File: src/rtl/ast_dmx.sv
// Avalon-ST 1-to-N packet demultiplexer: a whole packet follows the direction
// sampled on its start beat, and each direction has a one-deep output register.
module ast_dmx #(
  parameter int DATA_WIDTH    = 64,
  parameter int EMPTY_WIDTH   = $clog2(DATA_WIDTH/8),
  parameter int CHANNEL_WIDTH = 8,
  parameter int TX_DIR        = 4,
  parameter int DIR_SEL_WIDTH = (TX_DIR == 1) ? 1 : $clog2(TX_DIR)
) (
  input  logic                     clk_i,
  input  logic                     srst_i,
  input  logic [DIR_SEL_WIDTH-1:0] dir_i,

  input  logic [DATA_WIDTH-1:0]    ast_data_i,
  input  logic                     ast_startofpacket_i,
  input  logic                     ast_endofpacket_i,
  input  logic                     ast_valid_i,
  input  logic [EMPTY_WIDTH-1:0]   ast_empty_i,
  input  logic [CHANNEL_WIDTH-1:0] ast_channel_i,
  output logic                     ast_ready_o,

  output logic [DATA_WIDTH-1:0]    ast_data_o          [TX_DIR-1:0],
  output logic [TX_DIR-1:0]        ast_startofpacket_o,
  output logic [TX_DIR-1:0]        ast_endofpacket_o,
  output logic [TX_DIR-1:0]        ast_valid_o,
  output logic [EMPTY_WIDTH-1:0]   ast_empty_o         [TX_DIR-1:0],
  output logic [CHANNEL_WIDTH-1:0] ast_channel_o       [TX_DIR-1:0],
  input  logic [TX_DIR-1:0]        ast_ready_i
);

  typedef enum logic {
    ST_IDLE,
    ST_IN_PKT
  } state_e;

  state_e                   state_q, state_d;
  logic [DIR_SEL_WIDTH-1:0] sel_q, sel_d;
  logic [DIR_SEL_WIDTH-1:0] eff_dir;
  logic [31:0]              eff_dir_ext;
  logic                     dir_ok;
  logic                     accept;
  logic [TX_DIR-1:0]        load;

  logic [DATA_WIDTH-1:0]    data_q  [TX_DIR-1:0];
  logic [DATA_WIDTH-1:0]    data_d  [TX_DIR-1:0];
  logic [EMPTY_WIDTH-1:0]   empty_q [TX_DIR-1:0];
  logic [EMPTY_WIDTH-1:0]   empty_d [TX_DIR-1:0];
  logic [CHANNEL_WIDTH-1:0] chan_q  [TX_DIR-1:0];
  logic [CHANNEL_WIDTH-1:0] chan_d  [TX_DIR-1:0];
  logic [TX_DIR-1:0]        sop_q, sop_d;
  logic [TX_DIR-1:0]        eop_q, eop_d;
  logic [TX_DIR-1:0]        valid_q, valid_d;

  // Mid-packet the locked selection wins; between packets dir_i routes directly.
  always_comb begin
    eff_dir     = (state_q == ST_IN_PKT) ? sel_q : dir_i;
    eff_dir_ext = 32'(eff_dir);
    dir_ok      = (eff_dir_ext < 32'(TX_DIR));
  end

  // An out-of-range direction swallows beats so the source never stalls.
  always_comb begin
    ast_ready_o = 1'b1;
    if (dir_ok) begin
      ast_ready_o = !valid_q[eff_dir] || ast_ready_i[eff_dir];
    end
  end

  assign accept = ast_valid_i && ast_ready_o;

  always_comb begin
    state_d = state_q;
    sel_d   = sel_q;
    if (accept) begin
      if (ast_startofpacket_i) begin
        if (!ast_endofpacket_i) begin
          state_d = ST_IN_PKT;
          sel_d   = dir_i;
        end else begin
          state_d = ST_IDLE;
        end
      end else if (ast_endofpacket_i) begin
        state_d = ST_IDLE;
      end
    end
  end

  always_comb begin
    load    = '0;
    valid_d = valid_q;
    sop_d   = sop_q;
    eop_d   = eop_q;
    data_d  = data_q;
    empty_d = empty_q;
    chan_d  = chan_q;
    for (int d = 0; d < TX_DIR; d++) begin
      load[d] = accept && dir_ok && (eff_dir_ext == 32'(d));
      if (load[d]) begin
        valid_d[d] = 1'b1;
        sop_d[d]   = ast_startofpacket_i;
        eop_d[d]   = ast_endofpacket_i;
        data_d[d]  = ast_data_i;
        empty_d[d] = ast_empty_i;
        chan_d[d]  = ast_channel_i;
      end else if (ast_ready_i[d]) begin
        valid_d[d] = 1'b0;
      end
    end
  end

  // NOTE: all state uses non-blocking assignments so every flop samples the
  // pre-edge values of the others; blocking here would create ordering races.
  always_ff @(posedge clk_i or negedge srst_i) begin
    if (!srst_i) begin
      state_q <= ST_IDLE;
      sel_q   <= '0;
    end else begin
      state_q <= state_d;
      sel_q   <= sel_d;
    end
  end

  // NOTE: the payload registers are reset too, because the outputs must read
  // zero during reset; normally data-only storage would be left unreset.
  always_ff @(posedge clk_i or negedge srst_i) begin
    if (!srst_i) begin
      valid_q <= '0;
      sop_q   <= '0;
      eop_q   <= '0;
      for (int d = 0; d < TX_DIR; d++) begin
        data_q[d]  <= '0;
        empty_q[d] <= '0;
        chan_q[d]  <= '0;
      end
    end else begin
      valid_q <= valid_d;
      sop_q   <= sop_d;
      eop_q   <= eop_d;
      data_q  <= data_d;
      empty_q <= empty_d;
      chan_q  <= chan_d;
    end
  end

  assign ast_valid_o         = valid_q;
  assign ast_startofpacket_o = sop_q;
  assign ast_endofpacket_o   = eop_q;
  assign ast_data_o          = data_q;
  assign ast_empty_o         = empty_q;
  assign ast_channel_o       = chan_q;

endmodule

File: config.mk
export PLATFORM = ihp-sg13g2
export DESIGN_NAME = ast_dmx
export DESIGN_NICKNAME = d
export VERILOG_FILES = /design/src/rtl/ast_dmx.sv
export SDC_FILE = /design/constraint.sdc
export NUM_CORES = 1
export LEC_CHECK = 0
export BUFFER_PORTS_ARGS = -buffer_cell sg13g2_buf_4
export CAP_MARGIN = 20
export CORE_MARGIN = 20
export CORE_UTILIZATION = 35
export DETAILED_ROUTE_END_ITERATION = 6
export PLACE_DENSITY_LB_ADDON = 0.15
export SLEW_MARGIN = 20
export SYNTH_ARGS = -nofsm -noshare
export SYNTH_HDL_FRONTEND = slang
export SYNTH_SLANG_ARGS = --single-unit
File: constraint.sdc
create_clock -name clk_i -period 1.8 [get_ports clk_i]
set_input_delay 0 -clock clk_i [delete_from_list [all_inputs] [get_ports clk_i]]
set_output_delay 0 -clock clk_i [all_outputs]
set_load 0.05 [all_outputs]
==> results of run 1 <==
==> worst register-to-register path, stage delays in order, from the launching register on <==
cell and delay [ns]:
dfrbpq_1 0.22, inv_1 0.09, a21oi_1 0.14, and4_1 0.23
buf_8 0.11, buf_2 0.11, buf_1 0.20, mux2_1 0.20
==> flip-flops by register name, indices dropped and copies added (netlist names) <==
signal and count:
ast_endofpacket_o 4, ast_startofpacket_o 4, sel_q 2, ast_data_o 256, ast_valid_o 4, ast_channel_o 32
ast_empty_o 12, state_q 1
==> per-stage QoR <==
stage / power [W] / hold slack (ns) / setup slack, ns / std cells
5_1_grt: 0.0360 / 0.233 / 0.291 / 1306
2_1_floorplan: 0.0235 / 0.0970 / 0.514 / 690
3_3_place_gp: 0.0293 / 0.207 / 0.374 / 1171
4_1_cts: 0.0351 / 0.237 / 0.355 / 1306
6_report: 0.0348 / 0.283 / 0.384 / 1306
3_5_place_dp: 0.0293 / 0.208 / 0.340 / 1171
==> where the power goes <==
part	internal (W)	switching (W)
clock	0.00367	0.00196
sequential	0.0142	0.00137
combinational	0.00555	0.00800
total	0.0234	0.0113
==> layout by cell type, fill, tap and decap left out, drive strengths merged <==
master,count
buf,568
dfrbpq,315
mux2,311
dlygate4sd3,85
nand2b,4
nand2,4
and2,3
nand4,3
o21ai,3
mux4,2
inv,2
and4,2
a21oi,2
nand3,1
a22oi,1
==> metal layers <==
metal   share of wire  global-route usage  vias up
Metal2           0.50               0.178     3537
Metal4         0.0052                   0        0
Metal1              -                   -     3964
Metal5              0                   0        -
Metal3           0.50               0.141       19
==> layout make-up <==
class | instances | area (sq um) | share of cell area
sequential | 315 | 15400 | 0.487
timing repair buffer | 603 | 8230 | 0.260
clock buffer | 50 | 2070 | 0.0654
inverter | 2 | 10.9 | 0.000343
multi-input combinational | 336 | 5950 | 0.188
==> kinds of logic after synthesis <==
kind of cell,Yosys count,synth area share
AOI/OAI and AO/OA,6,0.00279
buffers and inverters,39,0.0320
DFF,315,0.699
muxes,313,0.259
and+or+nand+nor,17,0.00739
==> worst min path at each step <==
stage | endpoint | slack (ns) | depth (start not counted)
global placement | ast_channel_o[10] | 0.21 | 2
detailed placement | ast_channel_o[6] | 0.21 | 2
global route | ast_data_o[25] | 0.23 | 3
floorplan | ast_channel_o[0] | 0.1 | 0
finish | ast_channel_o[12] | 0.28 | 3
CTS | ast_channel_o[6] | 0.24 | 3
==> what timing repair did <==
action	in CTS	in global routing
resized for setup	0	0
hold buffers	85	0
endpoints found under the hold margin	318	0
==> impl_results.md, run 1 <==
* Clk slew on worst S/H paths at 0.03 ns
* PwrDens at 1100 nW/um^2
* Overall Global Routing Usage at 0.0789
* Worst Path Arrival at 1.60 ns
* Min Tclk post-route at 1.42 ns
* Worst-margin pin slew at 0.285 ns
* Worst Path Required at 1.98 ns
* Crit-path max FO at 8
* Placed inst area at 28,200 sq um
* Syn_area_per_cell at 32.0 sq um
* Max-fanout violation count at 0
* Max-slew violation count at 0
* Largest area contributor in the netlist: dfrbpq_1
* Core Rows at 65
* Metal3 wire length at 26,000 microns
* Reg-to-reg slack, setup at 0.38 ns
* Worst setup EP type: flop
* Most used DFF post-synth: dfrbpq_1
* Critical path's slowest cell: and4_1
* Hold_sp: ast_channel_i[4]
* Synth Net Count at 776
* Lkg Pwr at 2210 nW
* Final Cell Area at 31,700 sq um
* Final ANT Viol Nets at 0
* CP Cell Sequence: inv_1 -> a21oi_1 -> and4_1 -> buf_8 -> buf_2 -> buf_1 -> mux2_1
* Number of buffers created by CTS at 49
* Mapped Cells at 690
* Setup TNS at 0 ns
* Vias per cell at 5.76
* R2R cell count at 7
* Fin. Hold Viols at 0
* # setup viols final at 0
* Core Util, Final at 0.514
* Metal2 wire length at 26,100 microns
* Worst vdd ir at 0.0107 V
* IO buf count at 398
* Post-synthesis register bit count at 315
* Die area at 84,800 sq um
* Clock Latency Late Sink at 0.30 ns
* Fin nets at 1,393
* Largest net degree at the start of global routing at 9
* Drt drc at 0
* CTS tree: built
* Setup CP Type: flop to flop
* HPWL Detailed at 41,900 microns
* Clock Sinks at 315
* Ant diodes at 0
* Commonest cells in the netlist: 315 x dfrbpq_1, 309 x mux2_1, 18 x buf_8, 12 x buf_2, 5 x buf_4
* Top-count cell post-synth: dfrbpq_1
* Leading post-synthesis cells by cell area: dfrbpq_1 70%, mux2_1 25%, buf_8 1.9%, buf_2 0.49%, buf_16 0.41%
* Grt total ovfl at 0
* Startpoint types: flop
* Fmax achieved at 0.706 GHz
* Post-synthesis sequential area ratio at 0.699
* Root Buffer: buf_8
* Share of layout cells above drive strength 1 at 0.365
* Via Count at 7,520
* Status: complete, no violations
* Reg2reg start: state_q
* Library cells used by synthesis at 19
* Worst Path Buf+Inv at 4
* Initial antenna violation count at 0
* Metal4 routed WL at 271 microns
* Die Wd at 291 microns
* Layout fillers at 3,110
* WL per Instance at 40.1 microns
* P&R area growth vs syn at 43.5%
* Ys Warns at 1
* First-pass iteration count of the detailed router at 5
* Synth top area share at 0.699
* Hold Crit Class: input port to flop
* Relative slew slack at 0.886
* Max incr delay on CP at 0.23 ns
* Overall die height at 291 microns
* Worst setup path endpoint: ast_data_o[9]
* H-tree depth at 3
* Final wirelength at 52,400 microns
* RR Endpoint: ast_data_o[9]
* Final Cycle Share at 0.787
* Setup crit start: state_q
* Clk buf depth at 3
* Worst Skew at 0.00828 ns
* Crit-path leading delay family: buffers and inverters
* CP Depth at 7
* RD Place Congestion at 0.589
* First-pass GRT wire length at 74,500 microns
* Iter 0 DRT Violations at 244
* N_taps at 0
* Vias in the first global route at 8,773
* Starting Density at 0.358
* Number of I/O pins at 399
* Setup bufs post-CTS at 0
* Core ar. at 61,700 sq um
* Post-synthesis instance area at 22,100 sq um
* Max-capacitance violation count at 0
* Unrepaired setup endpoints after global routing: false
Power figures use the tool's default switching activity.
==> run 2, diff against run 1 <==
- clock period: 1.8 -> 1.4 ns (I/O delays scaled with it)
==> run 2 against run 1 <==
Effect of this change: die area is the same; maximum frequency is 8.5% higher; hold slack got worse by 0.0021 ns; sequential power up 29%; sequential share of layout area fell by 0.17 points; cell area up 0.34%; core utilization rose by 0.18 points; non-clock buffer count is 1 higher; clock-buffer cell count unchanged; largest cell class unchanged.
==> impl_results.md, run 2 (synthesized netlist as in run 1, its figures left out) <==
* Most frequent cells in the layout: 415 x buf_4, 315 x dfrbpq_1, 309 x mux2_1
* Vias in the first global route at 8,962
* Setup CP Type: flop to flop
* Largest net degree at the start of global routing at 9
* Max-fanout violation count at 0
* Hold slack at 0.281 ns
* Grt total ovfl at 0
* GR Util Metal3 at 0.142
* Die area at 84,800 sq um
* Fmax achieved at 0.766 GHz
* Drt drc at 0
* First-pass GRT wire length at 76,000 microns
* Clock Sinks at 315
* Place WS at -0.00943 ns
* Share of layout cells above drive strength 1 at 0.389
* Worst-margin pin slew at 0.250 ns
* Relative slew slack at 0.900
* N_taps at 0
* Placed cell count at 1,171
* Status: complete, no violations
* Final wirelength at 53,100 microns
* Vias per cell at 5.83
* Layout fillers at 3,122
* Die Wd at 291 microns
* Overall Global Routing Usage at 0.0803
* Final Cycle Share at 0.932
* GRT Max-Usage Layer: Metal2
* Clock Latency Late Sink at 0.31 ns
* Clk slew on worst S/H paths at 0.03 ns
* Crit-path max FO at 8
* Worst Path Required at 1.58 ns
* Setup WS post-layout at 0.0951 ns
* Core ar. at 61,700 sq um
* # setup viols final at 0
* Number of buffers created by CTS at 49
* Commonest non-fill, non-tap cell in the layout: buf_4
* Final ANT Viol Nets at 0
* Max-capacitance violation count at 0
* H-tree depth at 3
* Initial antenna violation count at 0
* P&R area growth vs syn at 44.0%
* GR Util Metal4 at 0
* Worst setup EP type: flop
* Number of I/O pins at 399
* Fin. Hold Viols at 0
* Overall die height at 291 microns
* RD Place Congestion at 0.582
* Worst vdd ir at 0.0143 V
* Final Non-Filler Cells at 1,307
* Fin nets at 1,394
* Iter 0 DRT Violations at 250
* HPWL Detailed at 42,300 microns
* Setup TNS at 0 ns
* Via Count at 7,621
* IO buf count at 398
* WL per Instance at 40.6 microns
* First-pass iteration count of the detailed router at 4
* PwrDens at 1410 nW/um^2
* Hold Crit Class: input port to flop
* Max reg flops at 256
* Max-slew violation count at 0
* Unrepaired setup endpoints after global routing: true
* Starting Density at 0.358
* Core Rows at 65
* Worst Path Arrival at 1.49 ns
* Startpoint types: flop
* Metal2 usage at 0.183
* Ant diodes at 0
* Total power at 0.0448 W
* Worst Skew at 0.0104 ns
* Lkg Pwr at 2200 nW
* Root Buffer: buf_8
* Min Tclk post-route at 1.30 ns
* CTS tree: built
* Clk buf depth at 3
run 2: cell count changes in the layout (fill, tap and decap cells not counted):
cell / change
buf_1: -29
buf_2: +16
buf_4: +15
and4_1: -1
and4_2: +1
buf_16: -1
run 2: repair_timing:
action	CTS	global route
hold buffers	85	0
pin swaps	1	1
setup endpoints to repair	21	111
gates resized for setup	0	9
hold endpoints to repair	317	0
setup buffers	0	1
run 2: power breakdown:
part | switching (W) | internal [W]
clock | 0.00256 | 0.00471
combinational | 0.0103 | 0.00718
sequential | 0.00179 | 0.0183
run 2: final timing paths:
kind / start / endpoint / slack (ns) / cells past startpoint
worst min-delay path: ast_data_i[40] / ast_data_o[40] / 0.28 / 3
worst max register to register: state_q / ast_data_o[166] / 0.1 / 6
max in group asynchronous: srst_i / ast_data_o[173] / 0.41 / 5
worst max-delay path: state_q / ast_data_o[166] / 0.1 / 6
worst min register to register: ast_endofpacket_o[3] / ast_endofpacket_o[3] / 0.30 / 2
min in group asynchronous: srst_i / ast_data_o[103] / 0.32 / 2
run 2: per-stage QoR:
step | utilization | cell area (sq um)
floorplan | - | 22100
global placement | 0.459 | 28300
detailed placement | 0.459 | 28300
CTS | 0.515 | 31800
global route | 0.516 | 31800
finish | 0.516 | 31800
run 2: layer usage:
layer / vias up / share of wire / routed length (microns)
Metal5: - / 0 / 0
Metal4: 0 / 0.0031 / 163
Metal3: 21 / 0.49 / 26100
Metal2: 3637 / 0.51 / 26900
Metal1: 3963 / - / -
run 2: area by class of cell:
cell class | instances | area (sq um) | area share
clock buffers | 50 | 2070 | 0.0652
inverters | 2 | 10.9 | 0.000342
multi-input cells | 336 | 5950 | 0.187
flip-flops and latches | 315 | 15400 | 0.485
repair buffers | 604 | 8340 | 0.262
run 2: worst max-delay path, stage by stage (launching register included):
cell	delay [ns]
dfrbpq_1	0.22
inv_1	0.10
a21oi_2	0.10
nand4_1	0.20
buf_2	0.21
buf_2	0.19
mux2_1	0.16
==> run 3, diff against run 2 <==
- CORE_UTILIZATION: 35 -> 51
==> run 3 against run 2 <==
Effect of this change: register-to-register slack barely moved; highest routed layer unchanged; clock skew shrank 0.0041 ns; critical path depth stayed put; largest cell class unchanged.
==> impl_results.md, run 3 (synthesized netlist as in run 1, its figures left out) <==
* Startpoint types: flop
* R2R cell count at 6
* Setup WS post-layout at 0.0819 ns
* Most frequent cells in the layout: 407 x buf_4, 315 x dfrbpq_1, 309 x mux2_1
* Reg2reg start: state_q
* Clock Latency Late Sink at 0.30 ns
* Fin nets at 1,398
* Via Count at 7,606
* Number of I/O pins at 399
* Final Cycle Share at 0.941
* Number of buffers created by CTS at 49
* Fmax achieved at 0.759 GHz
* Setup crit start: state_q
* Share of layout cells above drive strength 1 at 0.377
* Core ar. at 42,400 sq um
* Clk slew on worst S/H paths at 0.03 ns
* Worst Skew at 0.00633 ns
* Crit-path max FO at 8
* Place WS at 0.0408 ns
* Fin. Hold Viols at 0
* Initial antenna violation count at 0
* Placed inst area at 28,300 sq um
* Vias per cell at 5.80
* Largest net degree at the start of global routing at 9
* Worst vdd ir at 0.0106 V
* Final wirelength at 50,600 microns
* # setup viols final at 0
* PwrDens at 1410 nW/um^2
* Lkg Pwr at 1030 nW
* Starting Density at 0.521
* Root Buffer: buf_8
* Min Tclk post-route at 1.32 ns
* N_taps at 0
* Grt total ovfl at 0
* Die area at 61,600 sq um
* Max-capacitance violation count at 0
* Clk buf depth at 3
* H-tree depth at 3
* Worst Path Arrival at 1.50 ns
* Vias in the first global route at 8,717
* Final Cell Area at 31,800 sq um
* Drt drc at 0
* Clock Sinks at 315
* GR Util Metal4 at 0.00185
* Final ANT Viol Nets at 0
* Reg-to-reg slack, setup at 0.08 ns
* Relative slew slack at 0.904
* Worst setup path endpoint: ast_channel_o[4]
* RD Place Congestion at 0.597
* GRT Max-Usage Layer: Metal2
* Hold Crit Class: input port to flop
* Die Wd at 248 microns
* Area of the multi-input gates at 5950 sq um
* Max-fanout violation count at 0
* Reg area at 15,400 sq um
* CTS tree: built
* Max-slew violation count at 0
* Worst setup EP type: flop
* First-pass GRT wire length at 73,100 microns
* IO buf count at 398
* Overall die height at 248 microns
* HPWL Detailed at 39,500 microns
* Metal2 usage at 0.251
* Setup CP Type: flop to flop
* Commonest non-fill, non-tap cell in the layout: buf_4
* Setup TNS at 0 ns
* Worst Path Required at 1.58 ns
* Hold_sp: ast_data_i[35]
* Status: complete, no violations
* Unrepaired setup endpoints after global routing: false
* WL per Instance at 38.6 microns
* GR Util Metal3 at 0.179
* RR Endpoint: ast_channel_o[4]
* Max reg flops at 256
* Iter 0 DRT Violations at 233
* Overall Global Routing Usage at 0.106
* P&R area growth vs syn at 43.9%
* Worst-margin pin slew at 0.242 ns
* Core Rows at 54
* Layout fillers at 1,474
* First-pass iteration count of the detailed router at 4
* Ant diodes at 0
==> run 3: timing repair <==
item | 4_1_cts | 5_1_grt
endpoints found under the setup margin | 0 | 63
hold buffers | 85 | 0
gates resized for setup | 0 | 8
endpoints found under the hold margin | 317 | 0
setup buffers | 0 | 1
==> run 3: metrics by stage <==
stage | util | hold slack (ns) | std cells | power, W
after CTS | 0.748 | 0.252 | 1310 | 0.0449
after global placement | 0.667 | 0.206 | 1175 | 0.0374
after detailed placement | 0.667 | 0.208 | 1175 | 0.0375
after floorplan | - | 0.0970 | 690 | 0.0302
final | 0.749 | 0.284 | 1311 | 0.0448
after global routing | 0.749 | 0.248 | 1311 | 0.0462
==> run 3: area by class of cell <==
class	instances	share of cell area
Sequential cell	315	0.486
Inverter	2	0.000343
Multi-Input combinational cell	336	0.187
Clock buffer	50	0.0652
Timing Repair Buffer	608	0.262
==> run 3: worst min path at each step <==
stage	to	slack, ns	cells past startpoint
6_report	ast_data_o[227]	0.28	3
3_5_place_dp	ast_data_o[192]	0.21	2
4_1_cts	ast_data_o[251]	0.25	3
3_3_place_gp	ast_empty_o[11]	0.21	2
5_1_grt	ast_data_o[123]	0.25	3
2_1_floorplan	ast_channel_o[0]	0.1	0
==> run 3: per-layer routing <==
metal   vias to the layer above  wire length (microns)  share of wire
Metal3                       54                  24100           0.48
Metal1                     3976                      -              -
Metal4                        0                    767          0.015
Metal2                     3576                  25700           0.51
Metal5                        -                      0              0
==> run 3: critical path: stages, from the launching register on <==
cell and delay, ns:
dfrbpq_1 0.22, inv_1 0.10, a21oi_1 0.14, and4_2 0.25, buf_4 0.16, buf_1 0.15
mux2_1 0.18
==> run 3: where the power goes <==
part | total (W) | switching, W | internal, W
combinational | 0.0175 | 0.0104 | 0.00717
sequential | 0.0200 | 0.00178 | 0.0183
clock | 0.00721 | 0.00249 | 0.00471
